Note: the PDK is modified. The flow below ran on IHP SG13G2 with a modified .lib file, in which the cells' delays, pin capacitances and power were randomly rescaled. The results are therefore not those of the original IHP SG13G2. The other PDK files (.lef, .gds, wire RC) are unchanged.

### src/rtl/divmod_arb_pkg.sv
// Shared types for the divmod_arb scheduler: FSM state encoding and the
// requester-count derivation used by the arbiter and its requester blocks.
package divmod_arb_pkg;

  localparam int WIDTH_LOG_DEF = 4;
  localparam int NREQ_LOG_DEF  = 2;

  typedef enum logic [1:0] {
    ST_IDLE = 2'd0,
    ST_GO   = 2'd1,
    ST_WAIT = 2'd2
  } state_e;

  function automatic int nreq_of(input int nreq_log);
    return 1 << nreq_log;
  endfunction

endpackage

### src/rtl/divmod_arb_if.sv
// Requester-side and divider-side signal bundle for divmod_arb.
// slave = the scheduler's view, master = requesters plus the attached divmod.
interface divmod_arb_if
  import divmod_arb_pkg::*;
#(
  parameter int WIDTH_LOG = WIDTH_LOG_DEF,
  parameter int NREQ_LOG  = NREQ_LOG_DEF
);
  localparam int WIDTH = 1 << WIDTH_LOG;
  localparam int NREQ  = nreq_of(NREQ_LOG);

  logic [NREQ-1:0]       req;
  logic [NREQ*WIDTH-1:0] num_flat;
  logic [NREQ*WIDTH-1:0] den_flat;
  logic [NREQ-1:0]       done;
  logic [WIDTH-1:0]      quot;
  logic [WIDTH-1:0]      rem;
  logic                  error;
  logic                  busy;
  logic                  dm_go;
  logic [WIDTH-1:0]      dm_num;
  logic [WIDTH-1:0]      dm_den;
  logic                  dm_ready;
  logic                  dm_error;
  logic [WIDTH-1:0]      dm_quot;
  logic [WIDTH-1:0]      dm_rem;

  modport slave (
    input  req, num_flat, den_flat, dm_ready, dm_error, dm_quot, dm_rem,
    output done, quot, rem, error, busy, dm_go, dm_num, dm_den
  );

  modport master (
    output req, num_flat, den_flat, dm_ready, dm_error, dm_quot, dm_rem,
    input  done, quot, rem, error, busy, dm_go, dm_num, dm_den
  );

endinterface

### src/rtl/divmod_arb_rr_arbiter.sv
// Round-robin arbiter: one-hot grant searched from the slot after the last
// advanced winner; slot 0 has top priority out of reset.
module rr_arbiter
  import divmod_arb_pkg::*;
#(
  parameter int NREQ_LOG = NREQ_LOG_DEF
) (
  input  logic                           clk,
  input  logic                           rst_n,
  input  logic [nreq_of(NREQ_LOG)-1:0]   req_i,
  input  logic                           advance_i,
  output logic [nreq_of(NREQ_LOG)-1:0]   grant_o
);
  localparam int NREQ = nreq_of(NREQ_LOG);

  logic [NREQ_LOG-1:0] ptr_q;
  logic [NREQ_LOG-1:0] ptr_d;
  logic [NREQ_LOG-1:0] cand_s;
  logic [NREQ_LOG-1:0] win_idx_s;
  logic                found_s;

  // Rotating priority scan; the index wraps naturally at NREQ_LOG bits.
  always_comb begin
    grant_o   = '0;
    cand_s    = ptr_q;
    win_idx_s = ptr_q;
    found_s   = 1'b0;
    for (int k = 0; k < NREQ; k++) begin
      cand_s = ptr_q + NREQ_LOG'(k);
      if (!found_s && req_i[cand_s]) begin
        found_s   = 1'b1;
        win_idx_s = cand_s;
      end else begin
        found_s   = found_s;
      end
    end
    if (found_s) begin
      grant_o[win_idx_s] = 1'b1;
    end else begin
      grant_o = '0;
    end
    if (advance_i && found_s) begin
      ptr_d = win_idx_s + NREQ_LOG'(1);
    end else begin
      ptr_d = ptr_q;
    end
  end

  // Priority pointer register.
  always_ff @(posedge clk or negedge rst_n) begin
    if (!rst_n) begin
      ptr_q <= '0;
    end else begin
      ptr_q <= ptr_d;
    end
  end

endmodule

### src/rtl/divmod_arb.sv
// Shares one iterative divmod among NREQ requesters, one division in flight.
// Option: DIVMOD_ARB_DIV0_BYPASS_EN answers zero divisors from IDLE without the divider.
module divmod_arb
  import divmod_arb_pkg::*;
#(
  parameter int WIDTH_LOG = WIDTH_LOG_DEF,
  parameter int NREQ_LOG  = NREQ_LOG_DEF
) (
  input  logic         clk,
  input  logic         rst_n,
  divmod_arb_if.slave  bus
);
  localparam int WIDTH = 1 << WIDTH_LOG;
  localparam int NREQ  = nreq_of(NREQ_LOG);

  state_e            state_q;
  state_e            state_d;
  logic [NREQ-1:0]   grant_q;
  logic [NREQ-1:0]   grant_d;
  logic [NREQ-1:0]   done_q;
  logic [NREQ-1:0]   done_d;
  logic [WIDTH-1:0]  quot_q;
  logic [WIDTH-1:0]  quot_d;
  logic [WIDTH-1:0]  rem_q;
  logic [WIDTH-1:0]  rem_d;
  logic              error_q;
  logic              error_d;
  logic [NREQ-1:0]   req_masked_s;
  logic [NREQ-1:0]   arb_grant_s;
  logic              advance_s;
  logic [WIDTH-1:0]  grant_num_s;
  logic [WIDTH-1:0]  grant_den_s;

  // A requester whose done is pulsing cannot win again in that same cycle.
  assign req_masked_s = bus.req & ~done_q;

  rr_arbiter #(
    .NREQ_LOG (NREQ_LOG)
  ) u_rr_arbiter (
    .clk       (clk),
    .rst_n     (rst_n),
    .req_i     (req_masked_s),
    .advance_i (advance_s),
    .grant_o   (arb_grant_s)
  );

  // AND-OR operand mux on the registered grant; all-zero grant gives zero operands.
  always_comb begin
    grant_num_s = '0;
    grant_den_s = '0;
    for (int i = 0; i < NREQ; i++) begin
      grant_num_s = grant_num_s | (bus.num_flat[i*WIDTH +: WIDTH] & {WIDTH{grant_q[i]}});
      grant_den_s = grant_den_s | (bus.den_flat[i*WIDTH +: WIDTH] & {WIDTH{grant_q[i]}});
    end
  end

`ifdef DIVMOD_ARB_DIV0_BYPASS_EN
  logic [WIDTH-1:0] win_den_s;

  // Divisor of the requester winning arbitration this cycle.
  always_comb begin
    win_den_s = '0;
    for (int i = 0; i < NREQ; i++) begin
      win_den_s = win_den_s | (bus.den_flat[i*WIDTH +: WIDTH] & {WIDTH{arb_grant_s[i]}});
    end
  end
`endif

  // Next-state and result capture for the IDLE -> GO -> WAIT sequence.
  always_comb begin
    state_d   = state_q;
    grant_d   = grant_q;
    done_d    = '0;
    quot_d    = quot_q;
    rem_d     = rem_q;
    error_d   = error_q;
    advance_s = 1'b0;
    case (state_q)
      ST_IDLE: begin
        if ((|req_masked_s) && bus.dm_ready) begin
          advance_s = 1'b1;
          grant_d   = arb_grant_s;
`ifdef DIVMOD_ARB_DIV0_BYPASS_EN
          if (win_den_s == '0) begin
            done_d  = arb_grant_s;
            quot_d  = '0;
            rem_d   = '0;
            error_d = 1'b1;
            state_d = ST_IDLE;
          end else begin
            state_d = ST_GO;
          end
`else
          state_d = ST_GO;
`endif
        end else begin
          state_d = ST_IDLE;
        end
      end
      ST_GO: begin
        state_d = ST_WAIT;
      end
      ST_WAIT: begin
        // dm_ready is stale during GO, so it is only trusted from here on.
        if (bus.dm_ready) begin
          state_d = ST_IDLE;
          done_d  = grant_q;
          if (bus.dm_error) begin
            quot_d  = '0;
            rem_d   = '0;
            error_d = 1'b1;
          end else begin
            quot_d  = bus.dm_quot;
            rem_d   = bus.dm_rem;
            error_d = 1'b0;
          end
        end else begin
          state_d = ST_WAIT;
        end
      end
      default: begin
        state_d = ST_IDLE;
      end
    endcase
  end

  // State, grant and result registers.
  always_ff @(posedge clk or negedge rst_n) begin
    if (!rst_n) begin
      state_q <= ST_IDLE;
      grant_q <= '0;
      done_q  <= '0;
      quot_q  <= '0;
      rem_q   <= '0;
      error_q <= 1'b0;
    end else begin
      state_q <= state_d;
      grant_q <= grant_d;
      done_q  <= done_d;
      quot_q  <= quot_d;
      rem_q   <= rem_d;
      error_q <= error_d;
    end
  end

  assign bus.done   = done_q;
  assign bus.quot   = quot_q;
  assign bus.rem    = rem_q;
  assign bus.error  = error_q;
  assign bus.busy   = (state_q != ST_IDLE);
  assign bus.dm_go  = (state_q == ST_GO);
  assign bus.dm_num = grant_num_s;
  assign bus.dm_den = grant_den_s;

endmodule
### src/flat_wrapper.sv
// flat-port wrapper written by rule: the top's interface ports become plain ports
module divmod_arb_flat import divmod_arb_pkg::*;
#(
  parameter int WIDTH_LOG = WIDTH_LOG_DEF,
  parameter int NREQ_LOG  = NREQ_LOG_DEF
)
  (clk, rst_n, bus_req, bus_num_flat, bus_den_flat, bus_dm_ready, bus_dm_error, bus_dm_quot, bus_dm_rem, bus_done, bus_quot, bus_rem, bus_error, bus_busy, bus_dm_go, bus_dm_num, bus_dm_den);
  divmod_arb_if #(.WIDTH_LOG(WIDTH_LOG), .NREQ_LOG(NREQ_LOG)) bus_i ();
  input  logic clk;
  input  logic rst_n;
  input wire logic [$bits(bus_i.req)-1:0] bus_req;
  input wire logic [$bits(bus_i.num_flat)-1:0] bus_num_flat;
  input wire logic [$bits(bus_i.den_flat)-1:0] bus_den_flat;
  input wire logic [$bits(bus_i.dm_ready)-1:0] bus_dm_ready;
  input wire logic [$bits(bus_i.dm_error)-1:0] bus_dm_error;
  input wire logic [$bits(bus_i.dm_quot)-1:0] bus_dm_quot;
  input wire logic [$bits(bus_i.dm_rem)-1:0] bus_dm_rem;
  output wire logic [$bits(bus_i.done)-1:0] bus_done;
  output wire logic [$bits(bus_i.quot)-1:0] bus_quot;
  output wire logic [$bits(bus_i.rem)-1:0] bus_rem;
  output wire logic [$bits(bus_i.error)-1:0] bus_error;
  output wire logic [$bits(bus_i.busy)-1:0] bus_busy;
  output wire logic [$bits(bus_i.dm_go)-1:0] bus_dm_go;
  output wire logic [$bits(bus_i.dm_num)-1:0] bus_dm_num;
  output wire logic [$bits(bus_i.dm_den)-1:0] bus_dm_den;
  assign bus_i.req = bus_req;
  assign bus_i.num_flat = bus_num_flat;
  assign bus_i.den_flat = bus_den_flat;
  assign bus_i.dm_ready = bus_dm_ready;
  assign bus_i.dm_error = bus_dm_error;
  assign bus_i.dm_quot = bus_dm_quot;
  assign bus_i.dm_rem = bus_dm_rem;
  assign bus_done = bus_i.done;
  assign bus_quot = bus_i.quot;
  assign bus_rem = bus_i.rem;
  assign bus_error = bus_i.error;
  assign bus_busy = bus_i.busy;
  assign bus_dm_go = bus_i.dm_go;
  assign bus_dm_num = bus_i.dm_num;
  assign bus_dm_den = bus_i.dm_den;
  divmod_arb #(.WIDTH_LOG(WIDTH_LOG), .NREQ_LOG(NREQ_LOG)) u_core (.clk(clk), .rst_n(rst_n), .bus(bus_i));
endmodule
### config.mk
export PLATFORM = ihp-sg13g2
export DESIGN_NAME = divmod_arb_flat
export DESIGN_NICKNAME = d
export VERILOG_FILES = /design/src/rtl/divmod_arb_pkg.sv /design/src/rtl/divmod_arb_if.sv /design/src/rtl/divmod_arb_rr_arbiter.sv /design/src/rtl/divmod_arb.sv /design/src/flat_wrapper.sv
export SDC_FILE = /design/constraint.sdc
export NUM_CORES = 1
export LEC_CHECK = 0
export BUFFER_PORTS_ARGS = -buffer_cell sg13g2_buf_2
export CORE_ASPECT_RATIO = 0.9
export CORE_MARGIN = 35
export CORE_UTILIZATION = 38
export DETAILED_ROUTE_END_ITERATION = 6
export GPL_ROUTABILITY_DRIVEN = 0
export LIB_FILES = /design/modified/sg13g2_stdcell_typ_1p20V_25C.lib
export PLACE_DENSITY_LB_ADDON = 0.1
export SLEW_MARGIN = 20
export SYNTH_ARGS = -nofsm -noshare
export SYNTH_HDL_FRONTEND = slang
export SYNTH_SLANG_ARGS = --single-unit
### constraint.sdc
create_clock -name clk -period 1.43 [get_ports clk]
set_input_delay 0.286 -clock clk [delete_from_list [all_inputs] [get_ports clk]]
set_output_delay 0.286 -clock clk [all_outputs]
set_load 0.03 [all_outputs]
### ihp-sg13g2_excerpts/config.mk
# Some lines of ihp-sg13g2/config.mk
# A value set with ?= is a default, which the design's own settings replace.
export DONT_USE_CELLS += \
sg13g2_lgcp_1 \
sg13g2_sighold \
sg13g2_slgcp_1 \
sg13g2_dfrbp_2
export IO_PLACER_V ?= Metal2
export IO_PLACER_H ?= Metal3
export CORE_MARGIN ?= 17.5
export PLACE_DENSITY ?= 0.65
export MIN_ROUTING_LAYER    ?= Metal2
export MAX_ROUTING_LAYER    ?= Metal5
### ihp-sg13g2_excerpts/tech.lef
# Some lines of ihp-sg13g2/lef/sg13g2_tech.lef
LAYER Metal1
  TYPE ROUTING ;
  DIRECTION HORIZONTAL ;
  PITCH 0.42 ;
  WIDTH 0.16 ;
END Metal1
LAYER Metal2
  TYPE ROUTING ;
  DIRECTION VERTICAL ;
  PITCH 0.48 ;
  WIDTH 0.20 ;
END Metal2
LAYER Metal3
  TYPE ROUTING ;
  DIRECTION HORIZONTAL ;
  PITCH 0.42 ;
  WIDTH 0.20 ;
END Metal3
LAYER Metal4
  TYPE ROUTING ;
  DIRECTION VERTICAL ;
  PITCH 0.48 ;
  WIDTH 0.20 ;
END Metal4
LAYER Metal5
  TYPE ROUTING ;
  DIRECTION HORIZONTAL ;
  PITCH 0.42 ;
  WIDTH 0.20 ;
END Metal5
# Some lines of ihp-sg13g2/lef/sg13g2_stdcell.lef
SITE CoreSite
  CLASS CORE ;
  SIZE 0.48 BY 3.78 ;
END CoreSite
### ihp-sg13g2_excerpts/setRC.tcl
# Some lines of ihp-sg13g2/setRC.tcl
# kohm/um and pF/um, for estimates until the routed wires are extracted.
set_layer_rc -layer Metal2 -resistance 2.53519E-03 -capacitance 1.69121E-04
set_layer_rc -layer Metal3 -resistance 1.54329E-03 -capacitance 1.82832E-04
set_layer_rc -layer Metal4 -resistance 6.31424E-04 -capacitance 1.66454E-04
set_layer_rc -layer Metal5 -resistance 6.84051E-04 -capacitance 8.57431E-05
set_wire_rc -signal -resistance 2.07259E-03 -capacitance 1.73072E-04
set_wire_rc -clock -resistance 2.48603E-03 -capacitance 1.44812E-04
### ihp-sg13g2_excerpts/modified/cells.lib
/* Modified .lib (not the original IHP SG13G2 values) */
/* An excerpt, not the whole library; the values are the modified ones that the flow read. Cells:
   for some kinds of gate, the type with the most total area after synthesis of the first run. Some
   cells of the worst setup path after synthesis of the first run are included. Delay tables are
   given for some arcs of that path, cut to the rows and columns near its slews and loads. Of an
   arc's conditions, only those that set its delay on the path are kept. Further tables are
   examples, with their first few index points only. Other cells, attributes and tables are omitted.
   */
/* /design/modified/sg13g2_stdcell_typ_1p20V_25C.lib (modified) */
library (sg13g2_stdcell_typ_1p20V_25C) {
  delay_model : table_lookup;
  capacitive_load_unit (1,pf);
  leakage_power_unit : "1pW";
  time_unit : "1ns";
  voltage_unit : "1V";
  nom_voltage : 1.2;
  power_lut_template (POWER_7x7ds1) {
    variable_1 : input_transition_time;
    variable_2 : total_output_net_capacitance;
  }
  lu_table_template (TIMING_DELAY_7x7ds1) {
    variable_1 : input_net_transition;
    variable_2 : total_output_net_capacitance;
  }
  power_lut_template (passive_POWER_7x1ds1) {
    variable_1 : input_transition_time;
  }
  cell (sg13g2_a221oi_1) {
    area : 14.5152;
    pin (Y) {
      direction : "output";
      function : "!((A1*A2)+(B1*B2)+C1)";
      timing () {
        related_pin : "B2";
        timing_sense : negative_unate;
        timing_type : combinational;
        when : "(A1 * !A2 * B1 * !C1)";
        cell_rise (TIMING_DELAY_7x7ds1) {
          index_1 ("0.0186, 0.0966");
          index_2 ("0.001, 0.0234");
          values ( \
            "0.169591, 0.484902", \
            "0.215302, 0.533392" \
          );
        }
      }
    }
    pin (A1) {
      direction : "input";
      capacitance : 0.0034412;
    }
    pin (A2) {
      direction : "input";
      capacitance : 0.00348287;
    }
    pin (B1) {
      direction : "input";
      capacitance : 0.00339245;
    }
    pin (B2) {
      direction : "input";
      capacitance : 0.00350388;
    }
    pin (C1) {
      direction : "input";
      capacitance : 0.00331284;
    }
  }
  cell (sg13g2_a22oi_1) {
    area : 10.8486;
    cell_leakage_power : 55.546;
    pin (Y) {
      direction : "output";
      function : "!((A1*A2)+(B1*B2))";
      internal_power () {
        related_pin : "B2";
        rise_power (POWER_7x7ds1) {
          index_1 ("0.0186, 0.0966");
          index_2 ("0.001, 0.0234");
          values ( \
            "0.00270429, 0.00295965", \
            "0.00242755, 0.00272335" \
          );
        }
      }
    }
    pin (A1) {
      direction : "input";
      capacitance : 0.00360019;
    }
    pin (A2) {
      direction : "input";
      capacitance : 0.003591;
    }
    pin (B1) {
      direction : "input";
      capacitance : 0.00352393;
    }
    pin (B2) {
      direction : "input";
      capacitance : 0.00349785;
    }
  }
  cell (sg13g2_and2_1) {
    area : 9.072;
    cell_leakage_power : 82.566;
    pin (X) {
      direction : "output";
      function : "(A*B)";
      timing () {
        related_pin : "A";
        timing_sense : positive_unate;
        timing_type : combinational;
        cell_rise (TIMING_DELAY_7x7ds1) {
          index_1 ("0.0186, 0.0966");
          index_2 ("0.001, 0.0234, 0.039");
          values ( \
            "0.0875127, 0.178308, 0.235996", \
            "0.130003, 0.222083, 0.279671" \
          );
        }
      }
    }
    pin (A) {
      direction : "input";
      capacitance : 0.00277139;
    }
    pin (B) {
      direction : "input";
      capacitance : 0.00276437;
    }
  }
  cell (sg13g2_buf_1) {
    area : 7.2576;
    cell_leakage_power : 52.9522;
    pin (X) {
      direction : "output";
      function : "A";
    }
    pin (A) {
      direction : "input";
      capacitance : 0.00334982;
    }
  }
  cell (sg13g2_buf_4) {
    area : 14.5152;
    pin (X) {
      direction : "output";
      function : "A";
      timing () {
        related_pin : "A";
        timing_sense : positive_unate;
        timing_type : combinational;
        cell_rise (TIMING_DELAY_7x7ds1) {
          index_1 ("0.0186, 0.0966, 0.174");
          index_2 ("0.001, 0.0936");
          values ( \
            "0.11338, 0.234355", \
            "0.180099, 0.302966", \
            "0.22731, 0.354134" \
          );
        }
      }
    }
    pin (A) {
      direction : "input";
      capacitance : 0.00547918;
    }
  }
  cell (sg13g2_dfrbpq_1) {
    area : 48.9888;
    cell_leakage_power : 245.048;
    pin (Q) {
      direction : "output";
      function : "IQ";
      timing () {
        related_pin : "CLK";
        timing_sense : non_unate;
        timing_type : rising_edge;
        cell_rise (TIMING_DELAY_7x7ds1) {
          index_1 ("0.0186, 0.0966");
          index_2 ("0.001, 0.0234, 0.039, 0.0648");
          values ( \
            "0.167254, 0.237065, 0.283413, 0.360314", \
            "0.207455, 0.277881, 0.324353, 0.400871" \
          );
        }
      }
    }
    pin (CLK) {
      direction : "input";
      capacitance : 0.00293586;
      internal_power () {
        rise_power (passive_POWER_7x1ds1) {
          index_1 ("0.0186, 0.0966");
          values ( \
            "0.0130352, 0.0125794" \
          );
        }
      }
    }
    pin (D) {
      direction : "input";
      capacitance : 0.0015048;
    }
    pin (RESET_B) {
      direction : "input";
      capacitance : 0.00539186;
    }
    ff (IQ,IQN) {
      clear : "RESET_B'";
      clocked_on : "CLK";
      next_state : "D";
    }
  }
  cell (sg13g2_inv_4) {
    area : 10.8864;
    cell_leakage_power : 148.615;
    pin (Y) {
      direction : "output";
      function : "!(A)";
      timing () {
        related_pin : "A";
        timing_sense : negative_unate;
        timing_type : combinational;
        cell_rise (TIMING_DELAY_7x7ds1) {
          index_1 ("0.0186, 0.0966, 0.174");
          index_2 ("0.001, 0.0936");
          values ( \
            "0.0203862, 0.10298", \
            "0.0379005, 0.154725", \
            "0.0463245, 0.195615" \
          );
        }
      }
    }
    pin (A) {
      direction : "input";
      capacitance : 0.0123432;
    }
  }
  cell (sg13g2_mux2_2) {
    area : 19.9584;
    cell_leakage_power : 139.181;
    pin (X) {
      direction : "output";
      function : "(!S*A0)+(S*A1)";
      timing () {
        related_pin : "A0";
        timing_sense : positive_unate;
        timing_type : combinational;
        cell_rise (TIMING_DELAY_7x7ds1) {
          index_1 ("0.0186, 0.0966");
          index_2 ("0.001, 0.0468");
          values ( \
            "0.0864109, 0.161052", \
            "0.122581, 0.197652" \
          );
        }
      }
    }
    pin (A0) {
      direction : "input";
      capacitance : 0.00299385;
    }
    pin (A1) {
      direction : "input";
      capacitance : 0.00310529;
    }
    pin (S) {
      direction : "input";
      capacitance : 0.00544555;
    }
  }
  cell (sg13g2_nand2_1) {
    area : 7.2576;
    cell_leakage_power : 45.4975;
    pin (Y) {
      direction : "output";
      function : "!(A*B)";
      internal_power () {
        related_pin : "B";
        rise_power (POWER_7x7ds1) {
          index_1 ("0.0186, 0.0966, 0.174");
          index_2 ("0.001, 0.0234");
          values ( \
            "0.00118925, 0.0012792", \
            "0.00109625, 0.00119621", \
            "0.00116717, 0.00115861" \
          );
        }
      }
    }
    pin (A) {
      direction : "input";
      capacitance : 0.00334768;
    }
    pin (B) {
      direction : "input";
      capacitance : 0.00345462;
    }
  }
  cell (sg13g2_nand2b_2) {
    area : 14.5152;
    pin (Y) {
      direction : "output";
      function : "!(!A_N*B)";
      timing () {
        related_pin : "A_N";
        timing_sense : positive_unate;
        timing_type : combinational;
        cell_rise (TIMING_DELAY_7x7ds1) {
          index_1 ("0.0966, 0.174");
          index_2 ("0.001, 0.0468, 0.078");
          values ( \
            "0.108387, 0.178035, 0.222031", \
            "0.135281, 0.206072, 0.2499" \
          );
        }
      }
    }
    pin (A_N) {
      direction : "input";
      capacitance : 0.00255163;
    }
    pin (B) {
      direction : "input";
      capacitance : 0.00651417;
    }
  }
  cell (sg13g2_nor2b_2) {
    area : 12.7008;
    cell_leakage_power : 91.993;
    pin (Y) {
      direction : "output";
      function : "!(A+!B_N)";
      timing () {
        related_pin : "A";
        timing_sense : negative_unate;
        timing_type : combinational;
        cell_fall (TIMING_DELAY_7x7ds1) {
          index_1 ("0.0966, 0.174, 0.3294");
          index_2 ("0.001, 0.0468");
          values ( \
            "0.0491194, 0.153015", \
            "0.0617766, 0.196444", \
            "0.0773375, 0.261561" \
          );
        }
      }
    }
    pin (A) {
      direction : "input";
      capacitance : 0.00595523;
    }
    pin (B_N) {
      direction : "input";
      capacitance : 0.00281449;
    }
  }
  cell (sg13g2_o21ai_1) {
    area : 9.072;
    cell_leakage_power : 88.648;
    pin (Y) {
      direction : "output";
      function : "!((A1+A2)*B1)";
      timing () {
        related_pin : "A2";
        timing_sense : negative_unate;
        timing_type : combinational;
        cell_rise (TIMING_DELAY_7x7ds1) {
          index_1 ("0.0186, 0.0966");
          index_2 ("0.001, 0.0234");
          values ( \
            "0.0824622, 0.305073", \
            "0.123935, 0.355309" \
          );
        }
      }
    }
    pin (A1) {
      direction : "input";
      capacitance : 0.00424815;
    }
    pin (A2) {
      direction : "input";
      capacitance : 0.00420916;
    }
    pin (B1) {
      direction : "input";
      capacitance : 0.00404413;
    }
  }
  cell (sg13g2_or2_1) {
    area : 9.072;
    cell_leakage_power : 49.4048;
    pin (X) {
      direction : "output";
      function : "(A+B)";
      timing () {
        related_pin : "A";
        timing_sense : positive_unate;
        timing_type : combinational;
        cell_rise (TIMING_DELAY_7x7ds1) {
          index_1 ("0.0186, 0.0966");
          index_2 ("0.001, 0.0234, 0.039");
          values ( \
            "0.052421, 0.113777, 0.15417", \
            "0.0869833, 0.148826, 0.189268" \
          );
        }
      }
    }
    pin (A) {
      direction : "input";
      capacitance : 0.00251812;
    }
    pin (B) {
      direction : "input";
      capacitance : 0.00234306;
    }
  }
}
The following results are with the modified .lib, not the original.
; After elaboration in Yosys (flattened, before gate mapping)
; Cells that the tools add are included.
[totals]
regBits = 45
latchBits = 0
ramBits = 0
mem_bits_ro = 0
output_inout_bits = 71
word_cells = 77
n_memories = 0
[op_classes]
addsub = 4
multipliers = 0
n_div = 0
n_lt_le_gt_ge = 6
n_eq_ne = 2
shift = 0
n_mux = 28
n_bitwise = 16
reduce_logical = 14
[ops]
columns = operator, n
row1 = 16-bit bitwise AND, 8
row2 = 16-bit OR, 6
row3 = 16-bit two-way mux, 2
row4 = 2-bit by 3-bit < comparator with 1-bit output (second input constant), 5
row5 = 1-bit two-way mux, 13
row6 = 4-bit two-way mux, 3
row7 = 1-bit binary-select mux with 2-bit select, 4
row8 = 2-bit two-way mux, 4
row9 = 1-bit logical AND, 6
row10 = 2-bit case mux with 3 select lines, 1
row11 = 2-bit by 1-bit adder with 2-bit output (second input constant), 2
row12 = 2-bit adder (second input constant), 2
row13 = 4-bit bitwise AND, 1
row14 = 4-bit inverter, 1
row15 = 2-bit AND reduction, 2
row16 = 4-bit OR reduction, 1
row17 = 1-bit zero test, 3
row18 = 1-bit demux with 2-bit select, 1
row19 = 2-bit by 1-bit == test with 1-bit output (second input constant), 1
row20 = 2-bit == test (second input constant), 1
row21 = 2-bit by 1-bit >= comparator with 1-bit output (second input constant), 1
row22 = 2-bit zero test, 1
row23 = 2-bit nonzero test, 1

; Logic depth before layout (Yosys ltp)
; Gate-level depths: netlist of the first run.
[logic_depth]
ltp_word = 19
depth_mapped = 6

; Hierarchy
; A second synthesis of the first run with hierarchy kept.
[unflattened]
cells_unflattened = 326
hier_area_um2 = 4985.4
[modules_own_cells]
columns = module, n_inst, cells_per_inst, area_each_um2
row1 = divmod_arb, 1, 282, 4457.4
row2 = rr_arbiter, 1, 44, 528.0

; Worst setup path before layout of the first run
; Ideal clock, no wire load.
[synth_timing]
path_type = register to register
start = register u_core.done_q[3], in the netlist u_core.bus.done[3]
end = register u_core.grant_q[2]
setup_time_ns = 0.166
t_arrival_ns = 1.236
slack_ns = 0.028
path_stages_with_launch = 7
path_buffers = 1
synth_period_minus_slack_ns = 1.402
path_cell_list = dfrbpq_1 nand2b_2 nand3_1 o21ai_1 buf_4 nor2b_2 a221oi_1
[synth_via]
elab_chain_cells = 19
elab_cells_between_ends = 32
[synth_lines]
columns = element, line_no
row1 = from (decl), divmod_arb.sv:20  ; logic [NREQ-1:0] done_q;
row2 = from (signal assigned), divmod_arb.sv:139  ; done_q <= done_d;
row3 = 4-bit inverter *, divmod_arb.sv:35  ; assign req_masked_s = bus.req & ~done_q;
row4 = 4-bit bitwise AND *, divmod_arb.sv:35
row5 = 1-bit binary-select mux with 2-bit select, divmod_arb_rr_arbiter.sv:30  ; if (!found_s && req_i[cand_s]) begin
row6 = 1-bit two-way mux (not written as such), divmod_arb_rr_arbiter.sv:30
row7 = 1-bit two-way mux, divmod_arb_rr_arbiter.sv:30
row8 = 1-bit zero test, divmod_arb_rr_arbiter.sv:30
row9 = 1-bit logical AND, divmod_arb_rr_arbiter.sv:30
row10 = 1-bit two-way mux, divmod_arb_rr_arbiter.sv:30
row11 = [... 3 more ...], n/a
row12 = 1-bit zero test, divmod_arb_rr_arbiter.sv:30
row13 = 1-bit logical AND, divmod_arb_rr_arbiter.sv:30
row14 = 2-bit two-way mux, divmod_arb_rr_arbiter.sv:30
row15 = 2-bit by 3-bit < comparator with 1-bit output (not written as such) or 2-bit by 1-bit >= comparator with 1-bit output (tied branches), divmod_arb_rr_arbiter.sv:38  ; grant_o[win_idx_s] = 1'b1;
row16 = 1-bit logical AND (not written as such), divmod_arb_rr_arbiter.sv:38
row17 = 1-bit two-way mux (not written as such), divmod_arb_rr_arbiter.sv:38
row18 = 1-bit demux with 2-bit select, divmod_arb_rr_arbiter.sv:38
row19 = 4-bit two-way mux, divmod_arb_rr_arbiter.sv:37  ; if (found_s) begin
row20 = to (signal assigned), divmod_arb.sv:138  ; grant_q <= grant_d;
row21 = to (decl), divmod_arb.sv:18  ; logic [NREQ-1:0] grant_q;
; Mark *: on every way between the ends. The rest lies on a longest branch, timed or not. The select of a mux whose other input is x is not followed.
; A chain may end at the register's enable or synchronous reset.

; Worst setup path after layout of the first run
[layout_timing]
start = register u_core.grant_q[2]
end = output bus_dm_den[12]
[layout_via]
elab_chain_cells = 3
[layout_lines]
columns = element, line_no
row1 = 16-bit bitwise AND, divmod_arb.sv:53  ; grant_den_s = grant_den_s | (bus.den_flat[i*WIDTH +: WIDTH] & {WIDTH{grant_q[i]}});
row2 = 16-bit OR (2 in series), divmod_arb.sv:53
row3 = to (decl), flat_wrapper.sv:25  ; output wire logic [$bits(bus_i.dm_den)-1:0] bus_dm_den;
; No other way between the ends.

; Cells and area after synthesis of the first run, for the excerpt's cell types
[synth_cell_usage]
columns = lib_cell, n, total_area_um2
row1 = dfrbpq_1, 45, 2204.5
row2 = a22oi_1, 66, 716.0
row3 = nand2_1, 71, 515.3
row4 = o21ai_1, 44, 399.2
row5 = buf_1, 18, 130.6
row6 = and2_1, 5, 45.4
row7 = nand2b_2, 3, 43.5
row8 = nor2b_2, 3, 38.1
row9 = mux2_2, 1, 20.0
row10 = or2_1, 2, 18.1
row11 = a221oi_1, 1, 14.5
row12 = buf_4, 1, 14.5
row13 = inv_4, 1, 10.9
row14 = other types (14), 61, 571.5
row15 = all cells, 322, 4742.2

; Slew, load and delay along the worst setup path after synthesis of the first run
; Ideal clock, no wire load.
[synth_launch]
path_type = register to register
launch_clk_at_ns = 0.0000
[synth_path_arcs]
columns = lib_cell, arc, edges, input_transition_ns, output_load_pF, arc_delay_ns, out_arrival_ns
row1 = dfrbpq_1, CLK->Q, rise->rise, 0.0000, 0.0357, 0.2640, 0.2640
row2 = nand2b_2, A_N->Y, rise->rise, 0.1632, 0.0317, 0.1789, 0.4429
row3 = nand3_1, A->Y, rise->fall, 0.0845, 0.0074, 0.1079, 0.5508
row4 = o21ai_1, A2->Y, fall->rise, 0.0944, 0.0057, 0.1714, 0.7222
row5 = buf_4, A->X, rise->rise, 0.1434, 0.0468, 0.2706, 0.9928
row6 = nor2b_2, A->Y, rise->fall, 0.1064, 0.0034, 0.0564, 1.0492
row7 = a221oi_1, B2->Y, fall->rise, 0.0365, 0.0015, 0.1870, 1.2363
[synth_capture]
t_arrival_ns = 1.2363
required_ns = 1.2638
slack_ns = 0.0275

The following results are with the modified .lib, not the original.
==> impl_metrics.prom, run 1 <==
# TYPE chip_impl_metric gauge
chip_impl_info{name="status",value="finished, violations left"} 1
chip_impl_info{name="violations",value="negative setup slack"} 1
chip_impl_metric{name="layout-drive-gt1-share",unit="%"} 49.9
chip_impl_metric{name="crit_required",unit="ns"} 1.14
chip_impl_metric{name="die_h",unit="um"} 176
chip_impl_metric{name="final_cells",unit=""} 621
chip_impl_metric{name="period_minus_slack",unit="ns"} 1.76
chip_impl_metric{name="finish.utilization",unit="%"} 66.2
chip_impl_metric{name="num-nets-final",unit=""} 788
chip_impl_metric{name="yosysWarnings",unit=""} 1
chip_impl_metric{name="globalRoutemetal3Util",unit="%"} 11.2
chip_impl_metric{name="cts_max_path_buffers",unit=""} 2
chip_impl_metric{name="metal3_wirelength",unit="mm"} 7.94
chip_impl_metric{name="remaining_drc_errors",unit=""} 0
chip_impl_metric{name="worstPathMaxFanout",unit=""} 7
chip_impl_metric{name="ctsHoldBuffers",unit=""} 0
chip_impl_info{name="clockRootBuffer",value="sg13g2_buf_4"} 1
chip_impl_metric{name="route.vias.total",unit=""} 3512
chip_impl_metric{name="setup.reg_to_reg.worst_slack",unit="ns"} -0.07
chip_impl_info{name="netlist.top_cell.by_area",value="sg13g2_dfrbpq_1"} 1
chip_impl_metric{name="internal_power",unit="mW"} 4.17
chip_impl_metric{name="irDropWorstVdd",unit="V"} 0.0185
chip_impl_metric{name="grt_pass1_wl",unit="mm"} 28.7
chip_impl_metric{name="clk_pin_slew_worst_paths",unit="ns"} 0.08
chip_impl_info{name="grt.busiest_layer",value="Metal2"} 1
chip_impl_metric{name="port_buffers",unit=""} 238
chip_impl_metric{name="clk-insertion-delay-late",unit="ns"} 0.42
chip_impl_metric{name="metal4_wirelength",unit="um"} 503
chip_impl_info{name="startpoint_type",value="flop"} 1
chip_impl_metric{name="share_seq_of_total_power",unit="%"} 43.0
chip_impl_info{name="most_repeated_library_cell_on_the_critical_path",value="sg13g2_buf_8"} 1
chip_impl_info{name="hold_path.class",value="primary input to flop"} 1
chip_impl_metric{name="maximum_clock_frequency",unit="MHz"} 570
chip_impl_metric{name="wirelength",unit="mm"} 21.6
chip_impl_info{name="worst_path_dominant_cell_family",value="buffers and inverters"} 1
chip_impl_info{name="hold_path_end",value="u_core.bus.rem[11]"} 1
chip_impl_metric{name="arrival",unit="ns"} 1.47
chip_impl_metric{name="worst-path-buf-inv",unit=""} 3
chip_impl_info{name="hold_start",value="bus_dm_rem[11]"} 1
chip_impl_info{name="worst_r2r_startpoint",value="u_core.bus.done[2]"} 1
chip_impl_info{name="ys_top_cells_by_area",value="sg13g2_dfrbpq_1, sg13g2_a22oi_1, sg13g2_nand2_1, sg13g2_o21ai_1, sg13g2_nand2b_1"} 1
chip_impl_metric{name="timing_worst_slew_pin_value",unit="ns"} 0.248
chip_impl_metric{name="vias_per_cell",unit=""} 5.66
chip_impl_metric{name="syn_inst",unit=""} 322
chip_impl_metric{name="drt_iter0_drc",unit=""} 234
chip_impl_metric{name="fp.dieW",unit="um"} 188
chip_impl_metric{name="grt_start_max_net_pins",unit=""} 9
chip_impl_metric{name="firstDrtPassIters",unit=""} 4
chip_impl_metric{name="drtAntennaViolNets",unit=""} 0
chip_impl_metric{name="io_pins",unit=""} 239
chip_impl_info{name="timing.critical_path.cells",value="buf_8 -> buf_8 -> a22oi_1 -> nand2_2 -> buf_8"} 1
chip_impl_metric{name="antenna_diode_count",unit=""} 0
chip_impl_metric{name="placed_cells",unit=""} 602
chip_impl_metric{name="place_hpwl",unit="mm"} 19.0
chip_impl_metric{name="mappedNetlistNets",unit=""} 490
chip_impl_metric{name="ctsHtreeMaxLevel",unit=""} 3
chip_impl_metric{name="post_drt_wl_per_cell",unit="um"} 34.7
chip_impl_metric{name="well_tap_count",unit=""} 0
chip_impl_metric{name="synth.ff_latch_count",unit=""} 45
chip_impl_metric{name="net-switching-power",unit="mW"} 2.79
chip_impl_info{name="setup_repair_after_global_routing_missed_its_margin",value="true"} 1
chip_impl_metric{name="p_leak",unit="nW"} 154
chip_impl_metric{name="placeableCoreArea",unit="um^2"} 12000
chip_impl_metric{name="max_cap_violations",unit=""} 0
chip_impl_metric{name="worst_slack",unit="ns"} -0.325
chip_impl_metric{name="nFillCells",unit=""} 673
chip_impl_metric{name="grtUsageTotal",unit="%"} 8.21
chip_impl_metric{name="number_of_antenna_violations_at_the_first_check_in_global_routing",unit=""} 0
chip_impl_metric{name="gr-usage-metal4",unit="%"} 0
chip_impl_metric{name="flow.area_growth_from_synthesis",unit="%"} 67.6
chip_impl_metric{name="start_util",unit="%"} 39.5
chip_impl_metric{name="layout_worst_path_cycle_share",unit="%"} 123
chip_impl_metric{name="metal2_routed_length",unit="mm"} 13.1
chip_impl_metric{name="netlist-cell-type-count",unit=""} 27
chip_impl_metric{name="fanout_violations",unit=""} 0
chip_impl_metric{name="cts_inserted_buffers",unit=""} 9
chip_impl_metric{name="grt.overflow.total",unit=""} 0
chip_impl_metric{name="clockPowerShare",unit="%"} 6.9
chip_impl_info{name="critical_path_class",value="flop to output pin"} 1
chip_impl_metric{name="synth_largest_type_area_fraction",unit="%"} 46.5
chip_impl_metric{name="post_synth.cell_area_avg",unit="um^2"} 14.7
chip_impl_metric{name="die_area",unit="um^2"} 33100
chip_impl_metric{name="netlist_area",unit="um^2"} 4740
chip_impl_metric{name="power_per_cell_area",unit="nW/um^2"} 875
chip_impl_metric{name="power_switching_share",unit="%"} 40.1
chip_impl_metric{name="synth-seq-area-share",unit="%"} 46.5
chip_impl_metric{name="finalClockSkew",unit="ns"} 0.00632
chip_impl_metric{name="worstRegToRegCells",unit=""} 6
chip_impl_info{name="synth_flop_cell",value="sg13g2_dfrbpq_1"} 1
chip_impl_info{name="worstSetupEndpointType",value="output pin"} 1
chip_impl_metric{name="comb_power_share",unit="%"} 50.1
chip_impl_metric{name="cp_slowest_stage_delay",unit="ns"} 0.27
chip_impl_metric{name="worst_hold_path.num_cells",unit=""} 3
chip_impl_info{name="reg2reg_to",value="u_core.grant_q[2]"} 1
chip_impl_metric{name="max_slew_headroom",unit="%"} 90.1
chip_impl_metric{name="standard_cell_row_count",unit=""} 27
chip_impl_info{name="slowest_stage",value="sg13g2_dfrbpq_2"} 1
chip_impl_metric{name="timing.final.hold_violations",unit=""} 0
chip_impl_metric{name="report.final.slew_viol_count",unit=""} 0
chip_impl_metric{name="grt.metal2_usage",unit="%"} 23.0
chip_impl_metric{name="vias_in_the_first_global_route",unit=""} 3440
chip_impl_info{name="tritoncts_clock_tree",value="done"} 1
chip_impl_metric{name="setup_violations",unit=""} 34
chip_impl_metric{name="cts.sinks",unit=""} 45
==> power groups by stage <==
stage	registers (mW)	logic [mW]	clock network (mW)
finish	2.99	3.49	0.481
detailed placement	2.98	3.08	0
global route	3.03	3.72	0.539
CTS	2.98	3.28	0.492
floorplan	3.20	1.49	0
global placement	2.97	3.03	0
==> synth_stat cells, types with 2 or more instances <==
cell,count
sg13g2_nand2b_1,33
sg13g2_buf_1,18
sg13g2_dfrbpq_1,45
sg13g2_nand4_1,2
sg13g2_a21oi_1,2
sg13g2_nand2b_2,3
sg13g2_nor2b_1,4
sg13g2_a22oi_1,66
sg13g2_and2_1,5
sg13g2_a21o_1,2
sg13g2_nand2_1,71
sg13g2_or2_1,2
sg13g2_nor2_1,4
sg13g2_nor2b_2,3
sg13g2_o21ai_1,44
sg13g2_buf_2,4
sg13g2_nand3_1,4
==> worst reg2reg max path, stage delays in order, from the launching register on <==
cell	delay [ns]
sg13g2_dfrbpq_1	0.22
sg13g2_nand2b_2	0.10
sg13g2_nand3_1	0.13
sg13g2_o21ai_1	0.27
sg13g2_buf_2	0.34
sg13g2_inv_4	0.07
sg13g2_a221oi_1	0.21
==> repair_timing <==
action | in CTS | in global routing
resized for setup | 37 | 28
setup buffers | 4 | 5
pin swaps | 2 | 9
endpoints found under the setup margin | 35 | 40
hold endpoints to repair | 0 | 0
==> cell families (layout without fill, tap and decap cells) <==
logic type / after synthesis / in the layout / synth area share (%)
and+or+nand+nor: 135 / 135 / 23.8
AOI/OAI and AO/OA: 115 / 115 / 24.7
DFF: 45 / 45 / 46.5
buffers and inverters: 25 / 324 / 4.17
muxes: 2 / 2 / 0.803
==> through the flow <==
stage	total power, mW	hold slack, ns	worst slack [ns]	area, um^2	setup TNS [ns]
2_1_floorplan	4.68	0.380	0.0275	4740	0
3_3_place_gp	6.00	0.314	-0.145	7360	-1.33
3_5_place_dp	6.06	0.321	-0.182	7360	-2.37
4_1_cts	6.76	0.0838	-0.332	7750	-8.76
5_1_grt	7.29	0.0634	-0.453	7950	-12.31
6_report	6.96	0.0979	-0.325	7950	-8.58
==> routing by layer <==
layer   part of all wire (%)  up-vias
Metal1                     -     1790
Metal2                    61     1627
Metal3                    37       95
Metal4                   2.3        0
Metal5                     0        -
==> worst max-delay path by stage <==
stage,from,to,slack (ns),cells after the start
after floorplan,u_core.bus.done[3],u_core.grant_q[2],0.03,6
after global placement,bus_req[3],u_core.grant_q[2],-0.14,7
after detailed placement,bus_req[3],u_core.grant_q[2],-0.18,7
after CTS,u_core.grant_q[2],bus_dm_den[12],-0.33,5
after global routing,u_core.grant_q[2],bus_dm_den[12],-0.45,5
final,u_core.grant_q[2],bus_dm_den[12],-0.33,5
==> placed cells by master, fill, tap and decap left out, types with 2 or more instances in the layout <==
master and n:
sg13g2_nand2_1 64, sg13g2_buf_8 27, sg13g2_nor2b_2 5, sg13g2_o21ai_1 44, sg13g2_nand2b_1 33, sg13g2_buf_2 239
sg13g2_a21oi_1 2, sg13g2_nand2b_2 3, sg13g2_nand3_1 4, sg13g2_or2_1 2, sg13g2_nand4_1 2, sg13g2_a21o_1 2
sg13g2_inv_1 3, sg13g2_and2_1 5, sg13g2_nor2_1 4, sg13g2_buf_1 34, sg13g2_nand2_2 7, sg13g2_a22oi_1 66
sg13g2_dfrbpq_2 5, sg13g2_nor2b_1 2, sg13g2_dfrbpq_1 40, sg13g2_buf_4 19
==> cell type report <==
cell class | count | area, um^2 | share of cell area [%]
repair buffers | 310 | 3200 | 40.2
multi-input cells | 252 | 2380 | 29.9
flip-flops and latches | 45 | 2210 | 27.8
clock buffers | 9 | 131 | 1.64
inverters | 2 | 18.1 | 0.228
clock inverters | 3 | 16.3 | 0.205
==> state kept, by name (all words and copies together) (netlist names) <==
register                   count
u_core.state_q                 2
u_core.bus.quot               16
u_core.bus.error               1
u_core.bus.done                4
u_core.u_rr_arbiter.ptr_q      2
u_core.bus.rem                16
u_core.grant_q                 4
No activity file was read; power rests on OpenSTA's default activity.
==> inputs of run 2 (changes only) <==
--- a/config.mk
+++ b/config.mk
@@ -8,7 +8,7 @@
 export BUFFER_PORTS_ARGS = -buffer_cell sg13g2_buf_2
 export CORE_ASPECT_RATIO = 0.9
 export CORE_MARGIN = 35
-export CORE_UTILIZATION = 38
+export CORE_UTILIZATION = 25
 export DETAILED_ROUTE_END_ITERATION = 6
 export GPL_ROUTABILITY_DRIVEN = 0
 export LIB_FILES = /design/modified/sg13g2_stdcell_typ_1p20V_25C.lib
==> constraint.sdc (replaced) <==
create_clock -name clk -period 2.2 [get_ports clk]
set_input_delay 0.44 -clock clk [delete_from_list [all_inputs] [get_ports clk]]
set_output_delay 0.44 -clock clk [all_outputs]
set_load 0.03 [all_outputs]
The following results are with the modified .lib, not the original.
==> impl_metrics.prom, run 2 (synthesized netlist as in run 1, its figures left out) <==
# TYPE chip_impl_metric gauge
chip_impl_info{name="status",value="finished, final reports clean"} 1
chip_impl_metric{name="grt_pass1_wl",unit="mm"} 29.6
chip_impl_metric{name="drtAntennaViolNets",unit=""} 0
chip_impl_metric{name="ctsHoldBuffers",unit=""} 0
chip_impl_metric{name="num-nets-final",unit=""} 769
chip_impl_metric{name="period_minus_slack",unit="ns"} 2.03
chip_impl_info{name="reg2reg_to",value="u_core.grant_q[2]"} 1
chip_impl_metric{name="grt_start_max_net_pins",unit=""} 9
chip_impl_metric{name="p_leak",unit="nW"} 349
chip_impl_info{name="layout_commonest_cell",value="sg13g2_buf_2"} 1
chip_impl_metric{name="ctsHtreeMaxLevel",unit=""} 3
chip_impl_metric{name="drt_iter0_drc",unit=""} 222
chip_impl_metric{name="power_per_cell_area",unit="nW/um^2"} 587
chip_impl_metric{name="finalClockSkew",unit="ns"} 0.00417
chip_impl_metric{name="worstPathMaxFanout",unit=""} 8
chip_impl_metric{name="irDropWorstVdd",unit="V"} 0.0101
chip_impl_metric{name="timing_worst_slew_pin_value",unit="ns"} 0.401
chip_impl_metric{name="max_cap_violations",unit=""} 0
chip_impl_metric{name="cts_inserted_buffers",unit=""} 9
chip_impl_metric{name="vias_per_cell",unit=""} 5.61
chip_impl_metric{name="port_buffers",unit=""} 238
chip_impl_metric{name="flow.area_growth_from_synthesis",unit="%"} 55.2
chip_impl_metric{name="grtUsageTotal",unit="%"} 6.60
chip_impl_metric{name="die_area",unit="um^2"} 43200
chip_impl_info{name="hold_path_end",value="u_core.bus.rem[15]"} 1
chip_impl_info{name="worstSetupEndpointType",value="output pin"} 1
chip_impl_info{name="most-common-layout-cells",value="sg13g2_buf_2, sg13g2_nand2_1, sg13g2_a22oi_1, sg13g2_buf_1, sg13g2_dfrbpq_1"} 1
chip_impl_metric{name="post-cts-setup-buffers",unit=""} 0
chip_impl_metric{name="fanout_violations",unit=""} 0
chip_impl_info{name="tritoncts_clock_tree",value="done"} 1
chip_impl_metric{name="worst_hold_path.num_cells",unit=""} 2
chip_impl_info{name="clockRootBuffer",value="sg13g2_buf_8"} 1
chip_impl_metric{name="maximum_clock_frequency",unit="MHz"} 493
chip_impl_metric{name="placeableCoreArea",unit="um^2"} 18100
chip_impl_metric{name="die_h",unit="um"} 201
chip_impl_metric{name="max_slew_headroom",unit="%"} 84.0
chip_impl_metric{name="cts.sinks",unit=""} 45
chip_impl_metric{name="place_ws",unit="ns"} 0.337
chip_impl_metric{name="place_hpwl",unit="mm"} 19.9
chip_impl_metric{name="vias_in_the_first_global_route",unit=""} 3475
chip_impl_metric{name="layout-drive-gt1-share",unit="%"} 43.7
chip_impl_info{name="hold_path.class",value="flop to flop"} 1
chip_impl_metric{name="arrival",unit="ns"} 1.59
chip_impl_metric{name="io_pins",unit=""} 239
chip_impl_metric{name="finish.utilization",unit="%"} 40.7
chip_impl_metric{name="worstRegToRegCells",unit=""} 6
chip_impl_metric{name="crit_required",unit="ns"} 1.76
chip_impl_info{name="startpoint_type",value="flop"} 1
chip_impl_info{name="critical_path_class",value="flop to output pin"} 1
chip_impl_metric{name="wirelength",unit="mm"} 22.3
chip_impl_metric{name="remaining_drc_errors",unit=""} 0
chip_impl_metric{name="antenna_diode_count",unit=""} 0
chip_impl_metric{name="nFillCells",unit=""} 1187
chip_impl_metric{name="clk_pin_slew_worst_paths",unit="ns"} 0.05
chip_impl_metric{name="report.final.slew_viol_count",unit=""} 0
chip_impl_info{name="hold_start",value="u_core.bus.rem[15]"} 1
chip_impl_metric{name="grt.overflow.total",unit=""} 0
chip_impl_metric{name="layout_worst_path_cycle_share",unit="%"} 92.1
chip_impl_info{name="timing.critical_path.from",value="u_core.grant_q[3]"} 1
chip_impl_metric{name="setup.reg_to_reg.worst_slack",unit="ns"} 0.57
chip_impl_metric{name="timing.final.hold_violations",unit=""} 0
chip_impl_metric{name="finalHoldWorstSlack",unit="ns"} 0.332
chip_impl_info{name="setup_repair_after_global_routing_missed_its_margin",value="false"} 1
chip_impl_metric{name="clk-insertion-delay-late",unit="ns"} 0.34
chip_impl_metric{name="firstDrtPassIters",unit=""} 4
chip_impl_metric{name="fp.dieW",unit="um"} 215
chip_impl_metric{name="well_tap_count",unit=""} 0
chip_impl_metric{name="standard_cell_row_count",unit=""} 33
chip_impl_metric{name="start_util",unit="%"} 26.2
chip_impl_metric{name="post_drt_wl_per_cell",unit="um"} 37.1
chip_impl_metric{name="number_of_antenna_violations_at_the_first_check_in_global_routing",unit=""} 0
chip_impl_info{name="worst_r2r_startpoint",value="u_core.bus.done[3]"} 1
chip_impl_metric{name="setup_violations",unit=""} 0
chip_impl_metric{name="worst_slack",unit="ns"} 0.173
chip_impl_metric{name="route.vias.total",unit=""} 3377
chip_impl_metric{name="cts_max_path_buffers",unit=""} 2
chip_impl_metric{name="totalNegativeSetupSlack",unit="ns"} 0
## run 2: area by class of cell
| class | count | area [um^2] | share of cell area (%) |
|---|---|---|---|
| clock buffer | 9 | 212 | 2.88 |
| timing repair buffer | 291 | 2570 | 34.9 |
| inverter | 2 | 16.3 | 0.222 |
| sequential | 45 | 2200 | 29.9 |
| multi-input combinational | 252 | 2340 | 31.8 |
| clock inverter | 3 | 16.3 | 0.222 |
## run 2: routing by layer
metal	global-route usage [%]	wire (um)	vias to the layer above
Metal2	18.0	13200	1576
Metal1	-	-	1749
Metal3	9.23	8510	50
Metal5	0	7	-
Metal4	0.173	598	2
## run 2: worst max-delay path, stage by stage, from the launching register on
cell             delay (ns)
sg13g2_dfrbpq_1        0.31
sg13g2_buf_1           0.39
sg13g2_a22oi_1         0.23
sg13g2_nand2_1         0.09
sg13g2_buf_2           0.23
## run 2: timing repair
action	4_1_cts	5_1_grt
endpoints found under the setup margin	0	6
hold endpoints to repair	0	0
resized for setup	0	2
## run 2: where the power goes
| part | internal [mW] | switching (mW) |
|---|---|---|
| combinational | 0.569 | 1.38 |
| clock | 0.236 | 0.230 |
| sequential | 1.75 | 0.154 |
| total | 2.56 | 1.76 |
## run 2: per-stage QoR
step                      total power [mW]  instances  instance area [um^2]
after floorplan                       3.04        322                  4740
after CTS                             4.35        602                  7350
final                                 4.32        602                  7360
after global placement                3.87        590                  7120
after detailed placement              3.89        590                  7120
after global routing                  4.55        602                  7360
## run 2: how the worst max path moves through the flow
stage | to | slack [ns] | depth (start not counted)
floorplan | u_core.grant_q[2] | 0.69 | 5
global placement | u_core.grant_q[0] | 0.33 | 7
detailed placement | u_core.grant_q[1] | 0.34 | 7
CTS | bus_dm_den[13] | 0.07 | 5
global route | bus_dm_den[13] | 0.05 | 5
finish | bus_dm_num[12] | 0.17 | 4
==> inputs of run 3 (changes only) <==
--- a/config.mk
+++ b/config.mk
@@ -8,7 +8,7 @@
 export BUFFER_PORTS_ARGS = -buffer_cell sg13g2_buf_2
 export CORE_ASPECT_RATIO = 0.9
 export CORE_MARGIN = 35
-export CORE_UTILIZATION = 25
+export CORE_UTILIZATION = 30
 export DETAILED_ROUTE_END_ITERATION = 6
 export GPL_ROUTABILITY_DRIVEN = 0
 export LIB_FILES = /design/modified/sg13g2_stdcell_typ_1p20V_25C.lib
The following results are with the modified .lib, not the original.
==> impl_metrics.prom, run 3 (synthesized netlist as in run 1, its figures left out) <==
# TYPE chip_impl_metric gauge
chip_impl_metric{name="grt_pass1_wl",unit="mm"} 29.2
chip_impl_metric{name="ctsHtreeMaxLevel",unit=""} 3
chip_impl_metric{name="grtUsageTotal",unit="%"} 7.21
chip_impl_metric{name="cts_max_path_buffers",unit=""} 2
chip_impl_metric{name="setup_violations",unit=""} 0
chip_impl_metric{name="worst-path-buf-inv",unit=""} 2
chip_impl_metric{name="cts.sinks",unit=""} 45
chip_impl_metric{name="power_switching_share",unit="%"} 40.7
chip_impl_metric{name="post-cts-setup-buffers",unit=""} 0
chip_impl_info{name="slowest_stage",value="sg13g2_dfrbpq_1"} 1
chip_impl_metric{name="post_drt_wl_per_cell",unit="um"} 36.0
chip_impl_metric{name="vias_per_cell",unit=""} 5.59
chip_impl_metric{name="arrival",unit="ns"} 1.62
chip_impl_metric{name="drtAntennaViolNets",unit=""} 0
chip_impl_metric{name="period_minus_slack",unit="ns"} 2.06
chip_impl_metric{name="flow.area_growth_from_synthesis",unit="%"} 54.0
chip_impl_metric{name="fp.dieW",unit="um"} 203
chip_impl_metric{name="p_leak",unit="nW"} 256
chip_impl_metric{name="cts_inserted_buffers",unit=""} 9
chip_impl_metric{name="clk-insertion-delay-late",unit="ns"} 0.43
chip_impl_info{name="worst_path_dominant_cell_family",value="buffers and inverters"} 1
chip_impl_metric{name="wirelength",unit="mm"} 21.6
chip_impl_metric{name="drt_iter0_drc",unit=""} 216
chip_impl_metric{name="layout_worst_path_cycle_share",unit="%"} 93.5
chip_impl_metric{name="clk_pin_slew_worst_paths",unit="ns"} 0.08
chip_impl_metric{name="grt_start_max_net_pins",unit=""} 9
chip_impl_metric{name="timing.final.hold_violations",unit=""} 0
chip_impl_metric{name="cp_slowest_stage_delay",unit="ns"} 0.34
chip_impl_metric{name="irDropWorstVdd",unit="V"} 0.0108
chip_impl_metric{name="vias_in_the_first_global_route",unit=""} 3424
chip_impl_info{name="status",value="finished, final reports clean"} 1
chip_impl_metric{name="die_h",unit="um"} 189
chip_impl_info{name="tritoncts_clock_tree",value="done"} 1
chip_impl_metric{name="power_per_cell_area",unit="nW/um^2"} 566
chip_impl_metric{name="finish.utilization",unit="%"} 48.6
chip_impl_info{name="layout_commonest_cell",value="sg13g2_buf_2"} 1
chip_impl_metric{name="timing_worst_slew_pin_value",unit="ns"} 0.364
chip_impl_metric{name="standard_cell_row_count",unit=""} 30
chip_impl_metric{name="well_tap_count",unit=""} 0
chip_impl_metric{name="antenna_diode_count",unit=""} 0
chip_impl_metric{name="max_slew_headroom",unit="%"} 85.5
chip_impl_metric{name="ctsHoldBuffers",unit=""} 0
chip_impl_metric{name="fanout_violations",unit=""} 0
chip_impl_metric{name="finalHoldWorstSlack",unit="ns"} 0.245
chip_impl_metric{name="max_cap_violations",unit=""} 0
chip_impl_metric{name="crit_required",unit="ns"} 1.76
chip_impl_info{name="most-common-layout-cells",value="sg13g2_buf_2, sg13g2_nand2_1, sg13g2_a22oi_1, sg13g2_o21ai_1, sg13g2_dfrbpq_1"} 1
chip_impl_metric{name="finalClockSkew",unit="ns"} 0.00696
chip_impl_metric{name="net-switching-power",unit="mW"} 1.69
chip_impl_metric{name="maximum_clock_frequency",unit="MHz"} 486
chip_impl_metric{name="share_seq_of_total_power",unit="%"} 46.0
chip_impl_metric{name="io_pins",unit=""} 239
chip_impl_metric{name="grt.overflow.total",unit=""} 0
chip_impl_metric{name="route.vias.total",unit=""} 3350
chip_impl_metric{name="place_hpwl",unit="mm"} 19.4
chip_impl_metric{name="report.final.slew_viol_count",unit=""} 0
chip_impl_metric{name="die_area",unit="um^2"} 38300
chip_impl_info{name="critical_path_class",value="flop to output pin"} 1
chip_impl_info{name="worstSetupEndpointType",value="output pin"} 1
chip_impl_metric{name="totalNegativeSetupSlack",unit="ns"} 0
chip_impl_metric{name="firstDrtPassIters",unit=""} 4
chip_impl_metric{name="layout-drive-gt1-share",unit="%"} 46.1
chip_impl_metric{name="design_area",unit="um^2"} 7310
chip_impl_metric{name="number_of_antenna_violations_at_the_first_check_in_global_routing",unit=""} 0
chip_impl_metric{name="num-nets-final",unit=""} 766
chip_impl_metric{name="dpl_cell_area",unit="um^2"} 7120
chip_impl_metric{name="start_util",unit="%"} 31.6
chip_impl_metric{name="port_buffers",unit=""} 238
chip_impl_info{name="setup_repair_after_global_routing_missed_its_margin",value="false"} 1
chip_impl_metric{name="placeableCoreArea",unit="um^2"} 15000
chip_impl_metric{name="remaining_drc_errors",unit=""} 0
chip_impl_metric{name="comb_power_share",unit="%"} 46.6
chip_impl_metric{name="internal_power",unit="mW"} 2.45
chip_impl_info{name="clockRootBuffer",value="sg13g2_buf_4"} 1
chip_impl_info{name="hold_path.class",value="primary input to flop"} 1
chip_impl_metric{name="worstPathMaxFanout",unit=""} 7
chip_impl_metric{name="clockPowerShare",unit="%"} 7.4
chip_impl_info{name="timing.critical_path.cells",value="buf_1 -> a22oi_1 -> nand2_1 -> buf_2"} 1
chip_impl_info{name="startpoint_type",value="flop"} 1
run 3: cell types whose count changed in the layout (fill, tap and decap cells not counted):
cell             previous run  this run
sg13g2_dfrbpq_2             0         1
sg13g2_buf_2              241       252
sg13g2_buf_8                9         2
sg13g2_dfrbpq_1            45        44
sg13g2_buf_4                3        11
sg13g2_buf_1               47        32
run 3: metal layers:
layer	track usage, %	wire [um]
Metal4	0.191	882
Metal2	20.2	12800
Metal3	9.67	7890
Metal5	0	0
run 3: worst paths after layout:
path	from	endpoint	slack, ns	cells past startpoint
max reg2reg	u_core.bus.done[1]	u_core.grant_q[2]	0.57	6
min	bus_dm_rem[3]	u_core.bus.rem[3]	0.25	3
max in group asynchronous	rst_n	u_core.bus.quot[1]	1.24	3
max	u_core.grant_q[0]	bus_dm_num[8]	0.14	4
min in group asynchronous	rst_n	u_core.bus.quot[13]	0.37	1
min reg2reg	u_core.bus.rem[6]	u_core.bus.rem[6]	0.34	2
run 3: layout make-up:
cell class,instances,area (um^2)
Clock inverter,3,16.3
Sequential cell,45,2210
Timing Repair Buffer,288,2590
Inverter,2,16.3
Fill cell,966,7720
Multi-Input combinational cell,252,2340
Clock buffer,9,131
run 3: timing repair:
item                                    in CTS  in global routing
resized for setup                            2                 13
gates cloned                                 0                  0
endpoints found under the setup margin       7                 25
run 3: tightest hold or removal path, stage by stage:
cell and delay [ns]:
sg13g2_buf_2 0.09, sg13g2_nand2b_1 0.05, sg13g2_o21ai_1 0.07
run 3: power by group through the flow:
stage	logic [mW]	registers, mW	clock network (mW)
detailed placement	1.93	1.92	0
global placement	1.92	1.93	0
CTS	1.93	1.90	0.323
floorplan	0.966	2.08	0
finish	1.93	1.90	0.308
global route	2.09	1.93	0.355
run 3: per-stage QoR:
stage	power [mW]	instances	setup slack (ns)
floorplan	3.04	322	0.690
global placement	3.84	587	0.311
detailed placement	3.86	587	0.296
CTS	4.15	599	0.0294
global route	4.37	599	0.00847
finish	4.14	599	0.142
